**src/rtl/seg7_pkg.sv**
```systemverilog
// Shared seven-segment definitions: pattern table, blank code, reverse lookup
// and the scan-monitor FSM state type.
package seg7_pkg;

  // Segment order is {a, b, c, d, e, f, g}, active-high.
  localparam logic [6:0] SEG_0     = 7'b1111110;
  localparam logic [6:0] SEG_1     = 7'b0110000;
  localparam logic [6:0] SEG_2     = 7'b1101101;
  localparam logic [6:0] SEG_3     = 7'b1111001;
  localparam logic [6:0] SEG_4     = 7'b0110011;
  localparam logic [6:0] SEG_5     = 7'b1011011;
  localparam logic [6:0] SEG_6     = 7'b1011111;
  localparam logic [6:0] SEG_7     = 7'b1110000;
  localparam logic [6:0] SEG_8     = 7'b1111111;
  localparam logic [6:0] SEG_9     = 7'b1111011;
  localparam logic [6:0] SEG_A     = 7'b1110111;
  localparam logic [6:0] SEG_B     = 7'b0011111;
  localparam logic [6:0] SEG_C     = 7'b1001110;
  localparam logic [6:0] SEG_D     = 7'b0111101;
  localparam logic [6:0] SEG_E     = 7'b1001111;
  localparam logic [6:0] SEG_F     = 7'b1000111;
  localparam logic [6:0] SEG_BLANK = 7'b0000000;

  typedef enum logic [1:0] {
    StIdle,
    StTrack,
    StLocked
  } scan_state_e;

  // Returns {hit, blank, value[3:0]}; all zero for an unrecognised pattern.
  function automatic logic [5:0] seg7_to_hex(input logic [6:0] pattern);
    logic [5:0] res;
    res = 6'b00_0000;
    case (pattern)
      SEG_0:     res = {2'b10, 4'h0};
      SEG_1:     res = {2'b10, 4'h1};
      SEG_2:     res = {2'b10, 4'h2};
      SEG_3:     res = {2'b10, 4'h3};
      SEG_4:     res = {2'b10, 4'h4};
      SEG_5:     res = {2'b10, 4'h5};
      SEG_6:     res = {2'b10, 4'h6};
      SEG_7:     res = {2'b10, 4'h7};
      SEG_8:     res = {2'b10, 4'h8};
      SEG_9:     res = {2'b10, 4'h9};
      SEG_A:     res = {2'b10, 4'hA};
      SEG_B:     res = {2'b10, 4'hB};
      SEG_C:     res = {2'b10, 4'hC};
      SEG_D:     res = {2'b10, 4'hD};
      SEG_E:     res = {2'b10, 4'hE};
      SEG_F:     res = {2'b10, 4'hF};
      SEG_BLANK: res = {2'b01, 4'h0};
      default:   res = 6'b00_0000;
    endcase
    return res;
  endfunction

endpackage

```
**src/rtl/seg7_pattern_decode.sv**
```systemverilog
// Combinational reverse lookup of a seven-segment pattern.
module seg7_pattern_decode
  import seg7_pkg::*;
(
  input  logic [6:0] seg,
  output logic [3:0] value,
  output logic       hit,
  output logic       blank
);

  // Table lookup shared with the forward encoder.
  always_comb begin
    {hit, blank, value} = seg7_to_hex(seg);
  end

endmodule

```
**src/rtl/sevensegment_scan_decoder.sv**
```systemverilog
// Snoops a multiplexed seven-segment bus and rebuilds the per-digit values,
// committing a digit only after its (index, pattern) sample has been stable.
module sevensegment_scan_decoder
  import seg7_pkg::*;
#(
  parameter int unsigned NUM_DIGITS = 4,
  parameter int unsigned STABLE_CNT = 3
) (
  input  logic                    clk,
  input  logic                    rst_n,
  input  logic [6:0]              seg,
  input  logic [NUM_DIGITS-1:0]   dig_en,
  output logic [4*NUM_DIGITS-1:0] bin_out,
  output logic [NUM_DIGITS-1:0]   digit_valid,
  output logic                    upd,
  output logic [2:0]              upd_idx,
  output logic                    dec_err,
  output logic                    err_sticky
);

  localparam logic [3:0] Stable = 4'(STABLE_CNT);

  logic                  in_onehot;
  logic [NUM_DIGITS-1:0] dig_en_dec;
  logic [2:0]            in_idx;
  logic                  same;

  logic [2:0] samp_idx_q;
  logic [6:0] samp_seg_q;

  scan_state_e state_q, state_d;
  logic [3:0]  cnt_q, cnt_d;
  logic        commit;

  logic [3:0] dec_value;
  logic       dec_hit;
  logic       dec_blank;

  logic [4*NUM_DIGITS-1:0] bin_q, bin_d;
  logic [NUM_DIGITS-1:0]   valid_q, valid_d;
  logic                    upd_q, upd_d;
  logic [2:0]              upd_idx_q, upd_idx_d;
  logic                    dec_err_q, dec_err_d;
  logic                    sticky_q, sticky_d;

  // x & (x-1) clears the lowest set bit, so it is zero only for zero/one-hot.
  assign dig_en_dec = dig_en - NUM_DIGITS'(1);
  assign in_onehot  = (dig_en != '0) && ((dig_en & dig_en_dec) == '0);

  // Index encoder; only meaningful when dig_en is one-hot.
  always_comb begin
    in_idx = 3'd0;
    for (int unsigned i = 0; i < NUM_DIGITS; i++) begin
      if (dig_en[i]) in_idx = 3'(i);
    end
  end

  // Previous sample is always one-hot while in Track/Locked, so idx compare is valid.
  assign same = (in_idx == samp_idx_q) && (seg == samp_seg_q);

  // Sample register: remembers the last (idx, seg) pair seen on the bus.
  always_ff @(posedge clk) begin
    if (!rst_n) begin
      samp_idx_q <= 3'd0;
      samp_seg_q <= 7'd0;
    end else begin
      samp_idx_q <= in_idx;
      samp_seg_q <= seg;
    end
  end

  // A commit only fires when the incoming sample equals the registered one,
  // so decoding the registered copy gives the committed pattern.
  seg7_pattern_decode u_decode (
    .seg   (samp_seg_q),
    .value (dec_value),
    .hit   (dec_hit),
    .blank (dec_blank)
  );

  // Stability FSM next-state: count identical samples, commit once per dwell.
  always_comb begin
    state_d = state_q;
    cnt_d   = cnt_q;
    commit  = 1'b0;
    if (!in_onehot) begin
      state_d = StIdle;
      cnt_d   = 4'd0;
    end else begin
      unique case (state_q)
        StIdle: begin
          state_d = StTrack;
          cnt_d   = 4'd1;
        end
        StTrack: begin
          if (same) begin
            if ((cnt_q + 4'd1) >= Stable) begin
              commit  = 1'b1;
              state_d = StLocked;
              cnt_d   = Stable;
            end else begin
              cnt_d = cnt_q + 4'd1;
            end
          end else begin
            cnt_d = 4'd1;
          end
        end
        StLocked: begin
          if (!same) begin
            state_d = StTrack;
            cnt_d   = 4'd1;
          end
        end
        default: begin
          state_d = StIdle;
          cnt_d   = 4'd0;
        end
      endcase
    end
  end

  // FSM state and dwell counter.
  always_ff @(posedge clk) begin
    if (!rst_n) begin
      state_q <= StIdle;
      cnt_q   <= 4'd0;
    end else begin
      state_q <= state_d;
      cnt_q   <= cnt_d;
    end
  end

  // Commit action: update only the addressed digit, or flag an unknown pattern.
  always_comb begin
    bin_d     = bin_q;
    valid_d   = valid_q;
    upd_d     = 1'b0;
    upd_idx_d = upd_idx_q;
    dec_err_d = 1'b0;
    sticky_d  = sticky_q;
    if (commit) begin
      if (dec_hit || dec_blank) begin
        upd_d     = 1'b1;
        upd_idx_d = samp_idx_q;
        for (int unsigned i = 0; i < NUM_DIGITS; i++) begin
          if (3'(i) == samp_idx_q) begin
            bin_d[4*i +: 4] = dec_blank ? 4'h0 : dec_value;
            valid_d[i]      = dec_hit;
          end
        end
      end else begin
        dec_err_d = 1'b1;
        sticky_d  = 1'b1;
      end
    end
  end

  // Per-digit output registers and status pulses.
  always_ff @(posedge clk) begin
    if (!rst_n) begin
      bin_q     <= '0;
      valid_q   <= '0;
      upd_q     <= 1'b0;
      upd_idx_q <= 3'd0;
      dec_err_q <= 1'b0;
      sticky_q  <= 1'b0;
    end else begin
      bin_q     <= bin_d;
      valid_q   <= valid_d;
      upd_q     <= upd_d;
      upd_idx_q <= upd_idx_d;
      dec_err_q <= dec_err_d;
      sticky_q  <= sticky_d;
    end
  end

  assign bin_out     = bin_q;
  assign digit_valid = valid_q;
  assign upd         = upd_q;
  assign upd_idx     = upd_idx_q;
  assign dec_err     = dec_err_q;
  assign err_sticky  = sticky_q;

endmodule

```
**config.mk**
```make
export PLATFORM = asap7
export DESIGN_NAME = sevensegment_scan_decoder
export DESIGN_NICKNAME = d
export VERILOG_FILES = /design/src/rtl/seg7_pkg.sv /design/src/rtl/seg7_pattern_decode.sv /design/src/rtl/sevensegment_scan_decoder.sv
export SDC_FILE = /design/constraint.sdc
export NUM_CORES = 1
export LEC_CHECK = 0
export BUFFER_PORTS_ARGS = -buffer_cell BUFx2_ASAP7_75t_R
export CAP_MARGIN = 5
export CELL_PAD_IN_SITES_DETAIL_PLACEMENT = 0
export CELL_PAD_IN_SITES_GLOBAL_PLACEMENT = 1
export CORE_MARGIN = 3
export CORE_UTILIZATION = 40
export CORNER = BC
export DETAILED_ROUTE_END_ITERATION = 16
export PLACE_DENSITY = 0.72
export SETUP_SLACK_MARGIN = 10.0
export SYNTH_ARGS = -nofsm -noshare
export SYNTH_HDL_FRONTEND = slang
export SYNTH_SLANG_ARGS = --single-unit
```
**constraint.sdc**
```tcl
# times in ps, capacitances in fF
create_clock -name clk -period 200 [get_ports clk]
set_input_delay 20 -clock clk [delete_from_list [all_inputs] [get_ports clk]]
set_output_delay 20 -clock clk [all_outputs]
set_load 2 [all_outputs]
```
==> out/metrics.cfg, run 1 <==
[sta]
finalCritPeriodShare_pct=108
final-setup-viol-count=27
setup_slack_ps=-16.6
rsz0062_at_grt=yes
skew_ps=3.39
hold_viol=0
relSlewSlack_pct=81.7
final_max_slew_viol_count=0
min_period_ps=217
fmax_ghz=4.62
worstMarginPinSlew_ps=58.4

[detailed_routing]
wl_um=799
drt-pass1-iter-count=2
ant_nets=0
drt_iter0_markers=33
vias=2732
drc=0
detail_route.wl_per_cell_um=1.82
vias_per_cell=6.21

[synth]
synthCells=284
syn_area_per_cell_um2=0.129
yosys-top-cells-area=DFFHQNx1, AND2x2, OA211x2, AO21x2, INVx1
ys_ff_latch=38
syn_nets=297
synth_top_cell_by_area=DFFHQNx1
yosys_warnings=1
synth_top_area_share_pct=30.2
synth_ff_type=DFFHQNx1
async_flop_share_pct=0
syn_area_um2=36.7
post-synth-top-count-cell=INVx1
synth_top_cells_by_count=INVx1, DFFHQNx1, AND2x2
ys_types=43
ys_seq_area_share_pct=30.2

[final_layout]
drive_above_1_share_pct=59.9
fillers=469
syn_to_final_growth_pct=29.0
n_antenna_cell=0
fin_nets=384

[die]
coreArea_um2=87.2
rows=34
die_area_um2=243
start_util_pct=42.0
die_w_um=15.6
die_h_um=15.6
pin_count=39

[worst_setup_path]
cp_slowest_cell=DFFHQNx1
r2r-end=upd$_SDFF_PN0_
critPathBufInv=2
slowest_delay_ps=41
crit_family=simple AND/OR/NAND/NOR gates
timing.rr.start=samp_seg_q[2]$_SDFF_PN0_
start_kind=flop
path_cells=BUFx6f -> BUFx6f -> OR4x1 -> OR4x1 -> AND2x4 -> AND3x4 -> NAND2x2 -> AND5x1
critPathCaptureType=flop
critPathKind=reg -> reg
path_max_fanout=6
reg2reg_slack_ps=-17
path_depth=8
reg2reg_depth=8
critPathRequiredTime_ps=230
worstPathArrival_ps=247

[clock_tree]
cts.sinks=38
cts-buffers-inserted=5
clockBufferDepth=2
cts_root_buf=BUFx2
cts_tree=built
cts.clk_slew.worst_paths_ps=28
clk_latency_ps=40
htree_levels=2

[power]
powerDensity_nw_per_um2=12000
total_power_w=0.000568
p_leak_nw=34.4
vdd_drop_max_mv=3.35

[status]
violations=negative setup slack
outcome=finished, violations left

[global_route]
grt_pass1_wl_um=1240
grt_pass1_vias=2547
overflow=0
grt_max_degree=25
grt_use_total_pct=3.90

[place]
gp_congestion=0.516
dpl_worst_slack_ps=-19.4
numPortBuffers=37
dp_hpwl_um=615

[run]
drv_cap=0

[hold_path]
hp-start=seg[1]
min_path_cells=3
hold_end=samp_seg_q[1]$_SDFF_PN0_
holdCritPathClass=in -> reg

==> power by group <==
group	leakage, nW	switching (W)	internal (W)	total, W
clock	0.402	0.000105	0.0000516	0.000157
combinational	27.7	0.0000605	0.0000597	0.000120
sequential	6.25	0.00000366	0.000288	0.000292
==> flip-flops by register name, indices dropped and copies added (netlist names) <==
register,cells
bin_out,16
cnt_q,2
dec_err,1
digit_valid,4
err_sticky,1
samp_idx_q,2
samp_seg_q,7
state_q,2
upd,1
upd_idx,2
==> timing repair <==
item | 4_1_cts | 5_1_grt
gates resized for setup | 19 | 6
pin swaps | 20 | 3
hold buffers | 9 | 0
setup endpoints to repair | 28 | 29
setup buffers | 13 | 1
gates cloned | 2 | 1
hold endpoints to repair | 8 | 0
==> layout by cell type (no fill, tap or decap), types with 4 or more instances in the layout <==
cell      instances
OR3x1             4
NOR2x1            6
AND3x1           13
AND4x2            4
XOR2x2            7
NAND2x1           7
NAND3x1           4
AO21x1            7
OAI21x1           4
DFFHQNx1         37
BUFx6f           13
OA211x2          18
AND5x2            6
AND4x1            6
AO21x2           20
BUFx2            51
INVx1            40
AND2x2           34
OR5x1             4
AO211x2           5
OR4x1             4
BUFx3            36
==> tightest hold or removal path, delay by kind of cell <==
kind / cells / cell delay [ps]
buffers and inverters: 2 / 24
and+or+nand+nor: 1 / 13
==> per-layer routing <==
layer  share of wire [%]  GRT usage [%]  wire (µm)
M4                   8.6           1.91         69
M5                   1.4          0.716         11
M7                     0              0          0
M6                     0              0          0
M2                    41           8.38        328
M3                    49           7.80        389
==> per-stage QoR <==
step                      TNS (ps)  cells  utilization [%]  hold WS, ps  cell area (µm²)
after floorplan               -362    284                -         22.2             36.8
after global placement        -363    407             49.4         37.0             43.1
after detailed placement      -396    407             49.4         37.2             43.1
after CTS                     -333    438             53.8         2.65             46.9
after global routing          -459    440             54.2         1.92             47.3
final                         -337    440             54.2         3.50             47.3
==> kinds of logic (layout without fill, tap and decap cells) <==
logic type / count (synthesis) / after routing / share of synthesized area, %
xor+xnor: 12 / 12 / 5.33
simple gates: 111 / 112 / 32.4
flops: 38 / 38 / 30.2
buf+inv: 57 / 144 / 9.74
compound gates: 65 / 65 / 22.2
other cells: 1 / 1 / 0.119
==> worst max-delay path by stage <==
stage / start / end / slack, ps
floorplan: samp_seg_q[4]$_SDFF_PN0_ / digit_valid[0]$_SDFFE_PN0P_ / -17
global placement: samp_seg_q[6]$_SDFF_PN0_ / digit_valid[0]$_SDFFE_PN0P_ / -18
detailed placement: samp_seg_q[6]$_SDFF_PN0_ / digit_valid[3]$_SDFFE_PN0P_ / -19
CTS: samp_seg_q[2]$_SDFF_PN0_ / upd$_SDFF_PN0_ / -15
global route: samp_seg_q[2]$_SDFF_PN0_ / upd$_SDFF_PN0_ / -21
finish: samp_seg_q[2]$_SDFF_PN0_ / upd$_SDFF_PN0_ / -17
==> final cells by class <==
class / count / area, µm² / area share [%]
multi-input cells: 189 / 23.3 / 49.2
inverters: 40 / 1.75 / 3.70
well taps: 68 / 1.98 / 4.19
clock inverters: 2 / 0.146 / 0.308
repair buffers: 96 / 8.51 / 18.0
tie cells: 1 / 0.0437 / 0.0925
clock buffers: 6 / 0.481 / 1.02
flip-flops and latches: 38 / 11.1 / 23.5
No activity file was read; power rests on OpenSTA's default activity.
==> run 2: changes to the inputs <==
--- a/config.mk
+++ b/config.mk
@@ -5,7 +5,7 @@
 export SDC_FILE = /design/constraint.sdc
 export NUM_CORES = 1
 export LEC_CHECK = 0
-export BUFFER_PORTS_ARGS = -buffer_cell BUFx2_ASAP7_75t_R
+export BUFFER_PORTS_ARGS = -buffer_cell BUFx3_ASAP7_75t_R
 export CAP_MARGIN = 5
 export CELL_PAD_IN_SITES_DETAIL_PLACEMENT = 0
 export CELL_PAD_IN_SITES_GLOBAL_PLACEMENT = 1
@@ -14,7 +14,7 @@
 export CORNER = BC
 export DETAILED_ROUTE_END_ITERATION = 16
 export PLACE_DENSITY = 0.72
-export SETUP_SLACK_MARGIN = 10.0
+export SETUP_SLACK_MARGIN = 5.0
 export SYNTH_ARGS = -nofsm -noshare
 export SYNTH_HDL_FRONTEND = slang
 export SYNTH_SLANG_ARGS = --single-unit
==> out/metrics.cfg, run 2 (same netlist as run 1, synthesis figures left out) <==
[run]
drv_cap=0  ; unchanged

[global_route]
grt_pass1_vias=2546  ; -0.039%
grt_util_m2_pct=7.87  ; -0.51 points
grtUsagem4_pct=1.84  ; -0.064 points
grt_max_degree=26  ; +4.0%
overflow=0  ; unchanged
grt_use_total_pct=3.81  ; -0.088 points
gr-usage-m3_pct=7.94  ; +0.15 points
grt_busiest_layer=M3
grt_pass1_wl_um=1220  ; -1.5%

[final_layout]
fin_nets=394  ; +2.6%
final_common_cell=BUFx3
drive_above_1_share_pct=61.3  ; +1.3 points
syn_to_final_growth_pct=32.2
layout.cells.non_filler=450  ; +2.3%
fillers=476  ; +1.5%
n_antenna_cell=0  ; unchanged
layout_common_cells=BUFx3, INVx1, DFFHQNx1
largest_reg_flops=16  ; unchanged

[worst_setup_path]
cp_common_cell=BUFx3
path_depth=9  ; +1
setup.worst_path.end=bin_out[12]$_SDFFE_PN0P_
r2r-end=bin_out[12]$_SDFFE_PN0P_
startpoint=samp_seg_q[5]$_SDFF_PN0_
path_cells=BUFx3 -> BUFx3 -> NOR3x1 -> BUFx3 -> AND3x1 -> OR3x1 -> OA21x2 -> OA211x2 -> AO21x2
critPathBufInv=3  ; +1
critPathCaptureType=flop
timing.rr.start=samp_seg_q[5]$_SDFF_PN0_
slowest_delay_ps=49  ; +8 ps
critPathKind=reg -> reg
reg2reg_depth=9  ; +1
cp_slowest_cell=DFFHQNx1
start_kind=flop
reg2reg_slack_ps=-15  ; about the same
path_max_fanout=6  ; unchanged
crit_family=compound AO/OA/AOI/OAI gates
worstPathArrival_ps=257  ; +10 ps
critPathRequiredTime_ps=241  ; +11 ps

[die]
start_util_pct=42.0  ; unchanged
coreArea_um2=87.2  ; unchanged
rows=34  ; unchanged
pin_count=39  ; unchanged
die_h_um=15.6  ; unchanged
die_w_um=15.6  ; unchanged
die_area_um2=243  ; unchanged

[sta]
skew_ps=3.85  ; +0.456 ps
relSlewSlack_pct=81.8  ; about the same
final-setup-viol-count=27  ; unchanged
fmax_ghz=4.65  ; +0.64%
setup_slack_ps=-15.3  ; +1.38 ps
finalCritPeriodShare_pct=108  ; -0.69 points
worstMarginPinSlew_ps=58.3  ; -0.0981 ps
rsz0062_at_grt=yes
final_max_slew_viol_count=0  ; unchanged
hold_viol=0  ; unchanged
min_period_ps=215  ; -1.38 ps

[clock_tree]
cts_tree=built
clockBufferDepth=2  ; unchanged
cts.clk_slew.worst_paths_ps=30  ; +2 ps
cts.sinks=38  ; unchanged
cts_root_buf=BUFx2
clk_latency_ps=41  ; about the same
cts-buffers-inserted=5  ; unchanged
htree_levels=2  ; unchanged

[detailed_routing]
drc=0  ; unchanged
wl_um=781  ; -2.3%
drt_iter0_markers=38  ; +15%
detail_route.wl_per_cell_um=1.74  ; -4.4%
ant_nets=0  ; unchanged
drt-pass1-iter-count=2  ; unchanged
vias=2694  ; -1.4%
vias_per_cell=5.99  ; -3.6%

[place]
numPortBuffers=37  ; unchanged
dpl_worst_slack_ps=-17.9  ; +1.53 ps
placed_cells=413  ; +1.5%
gp_congestion=0.516  ; unchanged
dp_hpwl_um=618  ; +0.47%

[power]
powerDensity_nw_per_um2=11800  ; -2.2%
p_leak_nw=35.7  ; +3.8%
total_power_w=0.000570  ; +0.22%
vdd_drop_max_mv=3.66  ; +9.1%

[status]
violations=negative setup slack
outcome=finished, violations left

[hold_path]
holdCritPathClass=in -> reg

## run 2: how the worst min path moves through the flow
stage / from / depth (start not counted) / slack, ps / end
2_1_floorplan: seg[1] / 1 / 22 / samp_seg_q[1]$_SDFF_PN0_
3_3_place_gp: seg[1] / 2 / 35 / samp_seg_q[1]$_SDFF_PN0_
3_5_place_dp: seg[1] / 2 / 35 / samp_seg_q[1]$_SDFF_PN0_
4_1_cts: seg[2] / 3 / 1 / samp_seg_q[2]$_SDFF_PN0_
5_1_grt: seg[0] / 3 / 0.004 / samp_seg_q[0]$_SDFF_PN0_
6_report: seg[6] / 3 / 2 / samp_seg_q[6]$_SDFF_PN0_
## run 2: metal layers
| metal | up-vias | routed length [µm] |
|---|---|---|
| M7 | - | 0 |
| M6 | 0 | 0 |
| M5 | 0 | 16 |
| M4 | 20 | 63 |
| M3 | 83 | 388 |
| M2 | 1413 | 312 |
| M1 | 1178 | - |
## run 2: layout make-up
| cell class | instances | area, µm² | area share (%) |
|---|---|---|---|
| Clock buffer | 5 | 0.365 | 0.752 |
| Clock inverter | 3 | 0.248 | 0.511 |
| Inverter | 40 | 1.76 | 3.64 |
| Multi-Input combinational cell | 188 | 23.2 | 47.9 |
| Sequential cell | 38 | 11.1 | 22.9 |
| Tap cell | 68 | 1.98 | 4.09 |
| Tie cell | 1 | 0.0437 | 0.0903 |
| Timing Repair Buffer | 107 | 9.75 | 20.1 |
## run 2: worst register-to-register path, delay by kind of cell (launching register included)
kind | cells | stage delay (ps)
AOI/OAI and AO/OA | 3 | 66
buffers and inverters | 3 | 54
DFF | 1 | 49
and+or+nand+nor | 3 | 47
## run 2: metrics by stage
| step | hold WS [ps] | util (%) | setup TNS, ps | instance area [µm²] |
|---|---|---|---|---|
| 2_1_floorplan | 22.2 | - | -362 | 36.8 |
| 3_3_place_gp | 35.0 | 50.5 | -353 | 44.1 |
| 3_5_place_dp | 35.1 | 50.5 | -386 | 44.1 |
| 4_1_cts | 0.959 | 54.6 | -320 | 47.6 |
| 5_1_grt | 0.00377 | 55.5 | -459 | 48.5 |
| 6_report | 2.41 | 55.5 | -338 | 48.5 |
## run 2: what timing repair did
| action | 4_1_cts | 5_1_grt |
|---|---|---|
| pin swaps | 18 | 12 |
| endpoints found under the setup margin | 29 | 29 |
| resized for setup | 14 | 6 |
| hold buffers | 10 | 3 |
| setup buffers | 11 | 4 |
| cloned | 1 | 0 |
| endpoints found under the hold margin | 8 | 3 |
## run 2: report_power, final
part           switching, W  internal, W  leakage (nW)
clock network      0.000109    0.0000443         0.397
registers        0.00000375     0.000288          6.21
logic             0.0000612    0.0000639          29.1
==> run 3: changes to the inputs <==
--- a/config.mk
+++ b/config.mk
@@ -12,6 +12,7 @@
 export CORE_MARGIN = 3
 export CORE_UTILIZATION = 40
 export CORNER = BC
+export CTS_BUF_LIST = BUFx4_ASAP7_75t_R
 export DETAILED_ROUTE_END_ITERATION = 16
 export PLACE_DENSITY = 0.72
 export SETUP_SLACK_MARGIN = 5.0
==> out/metrics.cfg, run 3 (same netlist as run 1, synthesis figures left out) <==
[sta]
finalCritPeriodShare_pct=107  ; -0.65 points
final-setup-viol-count=27  ; unchanged
rsz0062_at_grt=yes
skew_ps=2.60  ; -1.24 ps
hold_viol=0  ; unchanged
fin_tns_setup_ps=-299  ; +39.8 ps
relSlewSlack_pct=81.5  ; -0.26 points
setup_slack_ps=-14.0  ; +1.29 ps
worstMarginPinSlew_ps=59.2  ; +0.839 ps
fmax_ghz=4.67  ; +0.60%
final_max_slew_viol_count=0  ; unchanged
min_period_ps=214  ; -1.29 ps

[worst_setup_path]
reg2reg_depth=7  ; -2
cp_slowest_cell=DFFHQNx1
critPathCaptureType=flop
startpoint=samp_seg_q[2]$_SDFF_PN0_
timing.rr.start=samp_seg_q[2]$_SDFF_PN0_
start_kind=flop
setup.worst_path.end=digit_valid[2]$_SDFFE_PN0P_
critPathKind=reg -> reg
slowest_delay_ps=41  ; -8 ps
r2r-end=digit_valid[2]$_SDFFE_PN0P_
path_cells=BUFx6f -> XOR2x2 -> AND4x1 -> AND4x2 -> AND5x2 -> OA211x2 -> AO21x2
critPathRequiredTime_ps=235  ; -6 ps
worstPathArrival_ps=249  ; -8 ps
reg2reg_slack_ps=-14  ; about the same
path_max_fanout=7  ; +1

[die]
die_h_um=15.6  ; unchanged
coreArea_um2=87.2  ; unchanged
pin_count=39  ; unchanged
start_util_pct=42.0  ; unchanged
die_area_um2=243  ; unchanged
rows=34  ; unchanged
die_w_um=15.6  ; unchanged

[final_layout]
layout_common_cells=BUFx3, INVx1, DFFHQNx1
drive_above_1_share_pct=58.4  ; -2.8 points
fin_nets=385  ; -2.3%
largest_reg_flops=16  ; unchanged
design_area_um2=47.5  ; -2.0%
utilization_pct=54.4  ; -1.1 points
n_antenna_cell=0  ; unchanged
final_common_cell=BUFx3
syn_to_final_growth_pct=29.5

[power]
p_leak_nw=34.7  ; -2.8%
powerDensity_nw_per_um2=12500  ; +6.1%
vdd_drop_max_mv=3.12  ; -15%
total_power_w=0.000592  ; +4.0%

[global_route]
grt_pass1_vias=2533  ; -0.51%
grt_use_total_pct=3.76  ; -0.045 points
grt_pass1_wl_um=1210  ; -1.2%
overflow=0  ; unchanged
grt_max_degree=26  ; unchanged

[detailed_routing]
wl_m4_um=59  ; -6.3%
drt_iter0_markers=39  ; +2.6%
wl_um=774  ; -0.90%
drt-pass1-iter-count=3  ; +1
vias_per_cell=6.09  ; +1.7%
detail_route.wl_per_cell_um=1.76  ; +1.1%
m3WireLength_um=371  ; -4.4%
drc=0  ; unchanged
wl_m2_um=324  ; +3.8%
vias=2685  ; -0.33%
ant_nets=0  ; unchanged

[run]
drv_cap=0  ; unchanged

[clock_tree]
htree_levels=2  ; unchanged
cts_tree=built
cts.sinks=38  ; unchanged
cts.clk_slew.worst_paths_ps=19  ; -11 ps
cts-buffers-inserted=5  ; unchanged
clk_latency_ps=43  ; +2 ps
clockBufferDepth=2  ; unchanged
cts_root_buf=BUFx4

[place]
place_area_um2=44.1  ; unchanged
numPortBuffers=37  ; unchanged
dp_hpwl_um=618  ; unchanged
gp_congestion=0.516  ; unchanged

[hold_path]
holdCritPathClass=in -> reg

[status]
outcome=finished, violations left
violations=negative setup slack

-- run 3: changes by cell type in the layout (fill, tap and decap cells not counted), moves of 2 or more --
cell,before,now
BUFx2,18,12
BUFx3,83,77
BUFx6f,9,7
NOR2x1,6,8
BUFx4,0,5
NOR2x2,2,0
-- run 3: layout make-up --
cell class	instances	area [µm²]
fillers	485	39.8
multi-input cells	189	23.1
flip-flops and latches	38	11.1
repair buffers	97	8.75
well taps	68	1.98
inverters	40	1.75
clock buffers	5	0.510
clock inverters	3	0.248
tie cells	1	0.0437
-- run 3: per-layer routing --
| metal | track usage, % | share of wire [%] |
|---|---|---|
| M7 | 0 | 0 |
| M4 | 1.75 | 7.6 |
| M3 | 7.67 | 48 |
| M2 | 7.97 | 42 |
| M6 | 0 | 0 |
| M5 | 0.765 | 2.3 |
-- run 3: power breakdown --
part           switching [W]  internal [W]
combinational      0.0000603     0.0000604
sequential        0.00000379      0.000288
clock               0.000110     0.0000696
-- run 3: worst min path at each step --
stage	start	to	slack, ps	cells past startpoint
6_report	seg[3]	samp_seg_q[3]$_SDFF_PN0_	1	3
5_1_grt	seg[3]	samp_seg_q[3]$_SDFF_PN0_	0.1	3
3_5_place_dp	seg[1]	samp_seg_q[1]$_SDFF_PN0_	35	2
4_1_cts	seg[2]	samp_seg_q[2]$_SDFF_PN0_	0.2	3
3_3_place_gp	seg[1]	samp_seg_q[1]$_SDFF_PN0_	35	2
2_1_floorplan	seg[1]	samp_seg_q[1]$_SDFF_PN0_	22	1
-- run 3: per-stage QoR --
step           setup slack [ps]  hold WS [ps]  std cells
4_1_cts                   -13.7         0.151        436
2_1_floorplan             -17.5          22.2        284
6_report                  -14.0         0.954        441
5_1_grt                   -19.0         0.115        441
3_3_place_gp              -16.4          35.0        413
3_5_place_dp              -17.9          35.1        413
-- run 3: critical path, delay by kind of cell, from the launching register on --
kind | cells | cell delay [ps]
buf+inv | 1 | 17
simple gates | 3 | 88
flops | 1 | 41
compound gates | 2 | 33
xor+xnor | 1 | 26
-- run 3: repair_timing --
action                                  CTS  global route
hold endpoints to repair                  8             2
hold buffers                             10             2
pin swaps                                11            11
endpoints found under the setup margin   27            29
setup buffers                             4             2
gates resized for setup                   8             5
gates cloned                              1             1
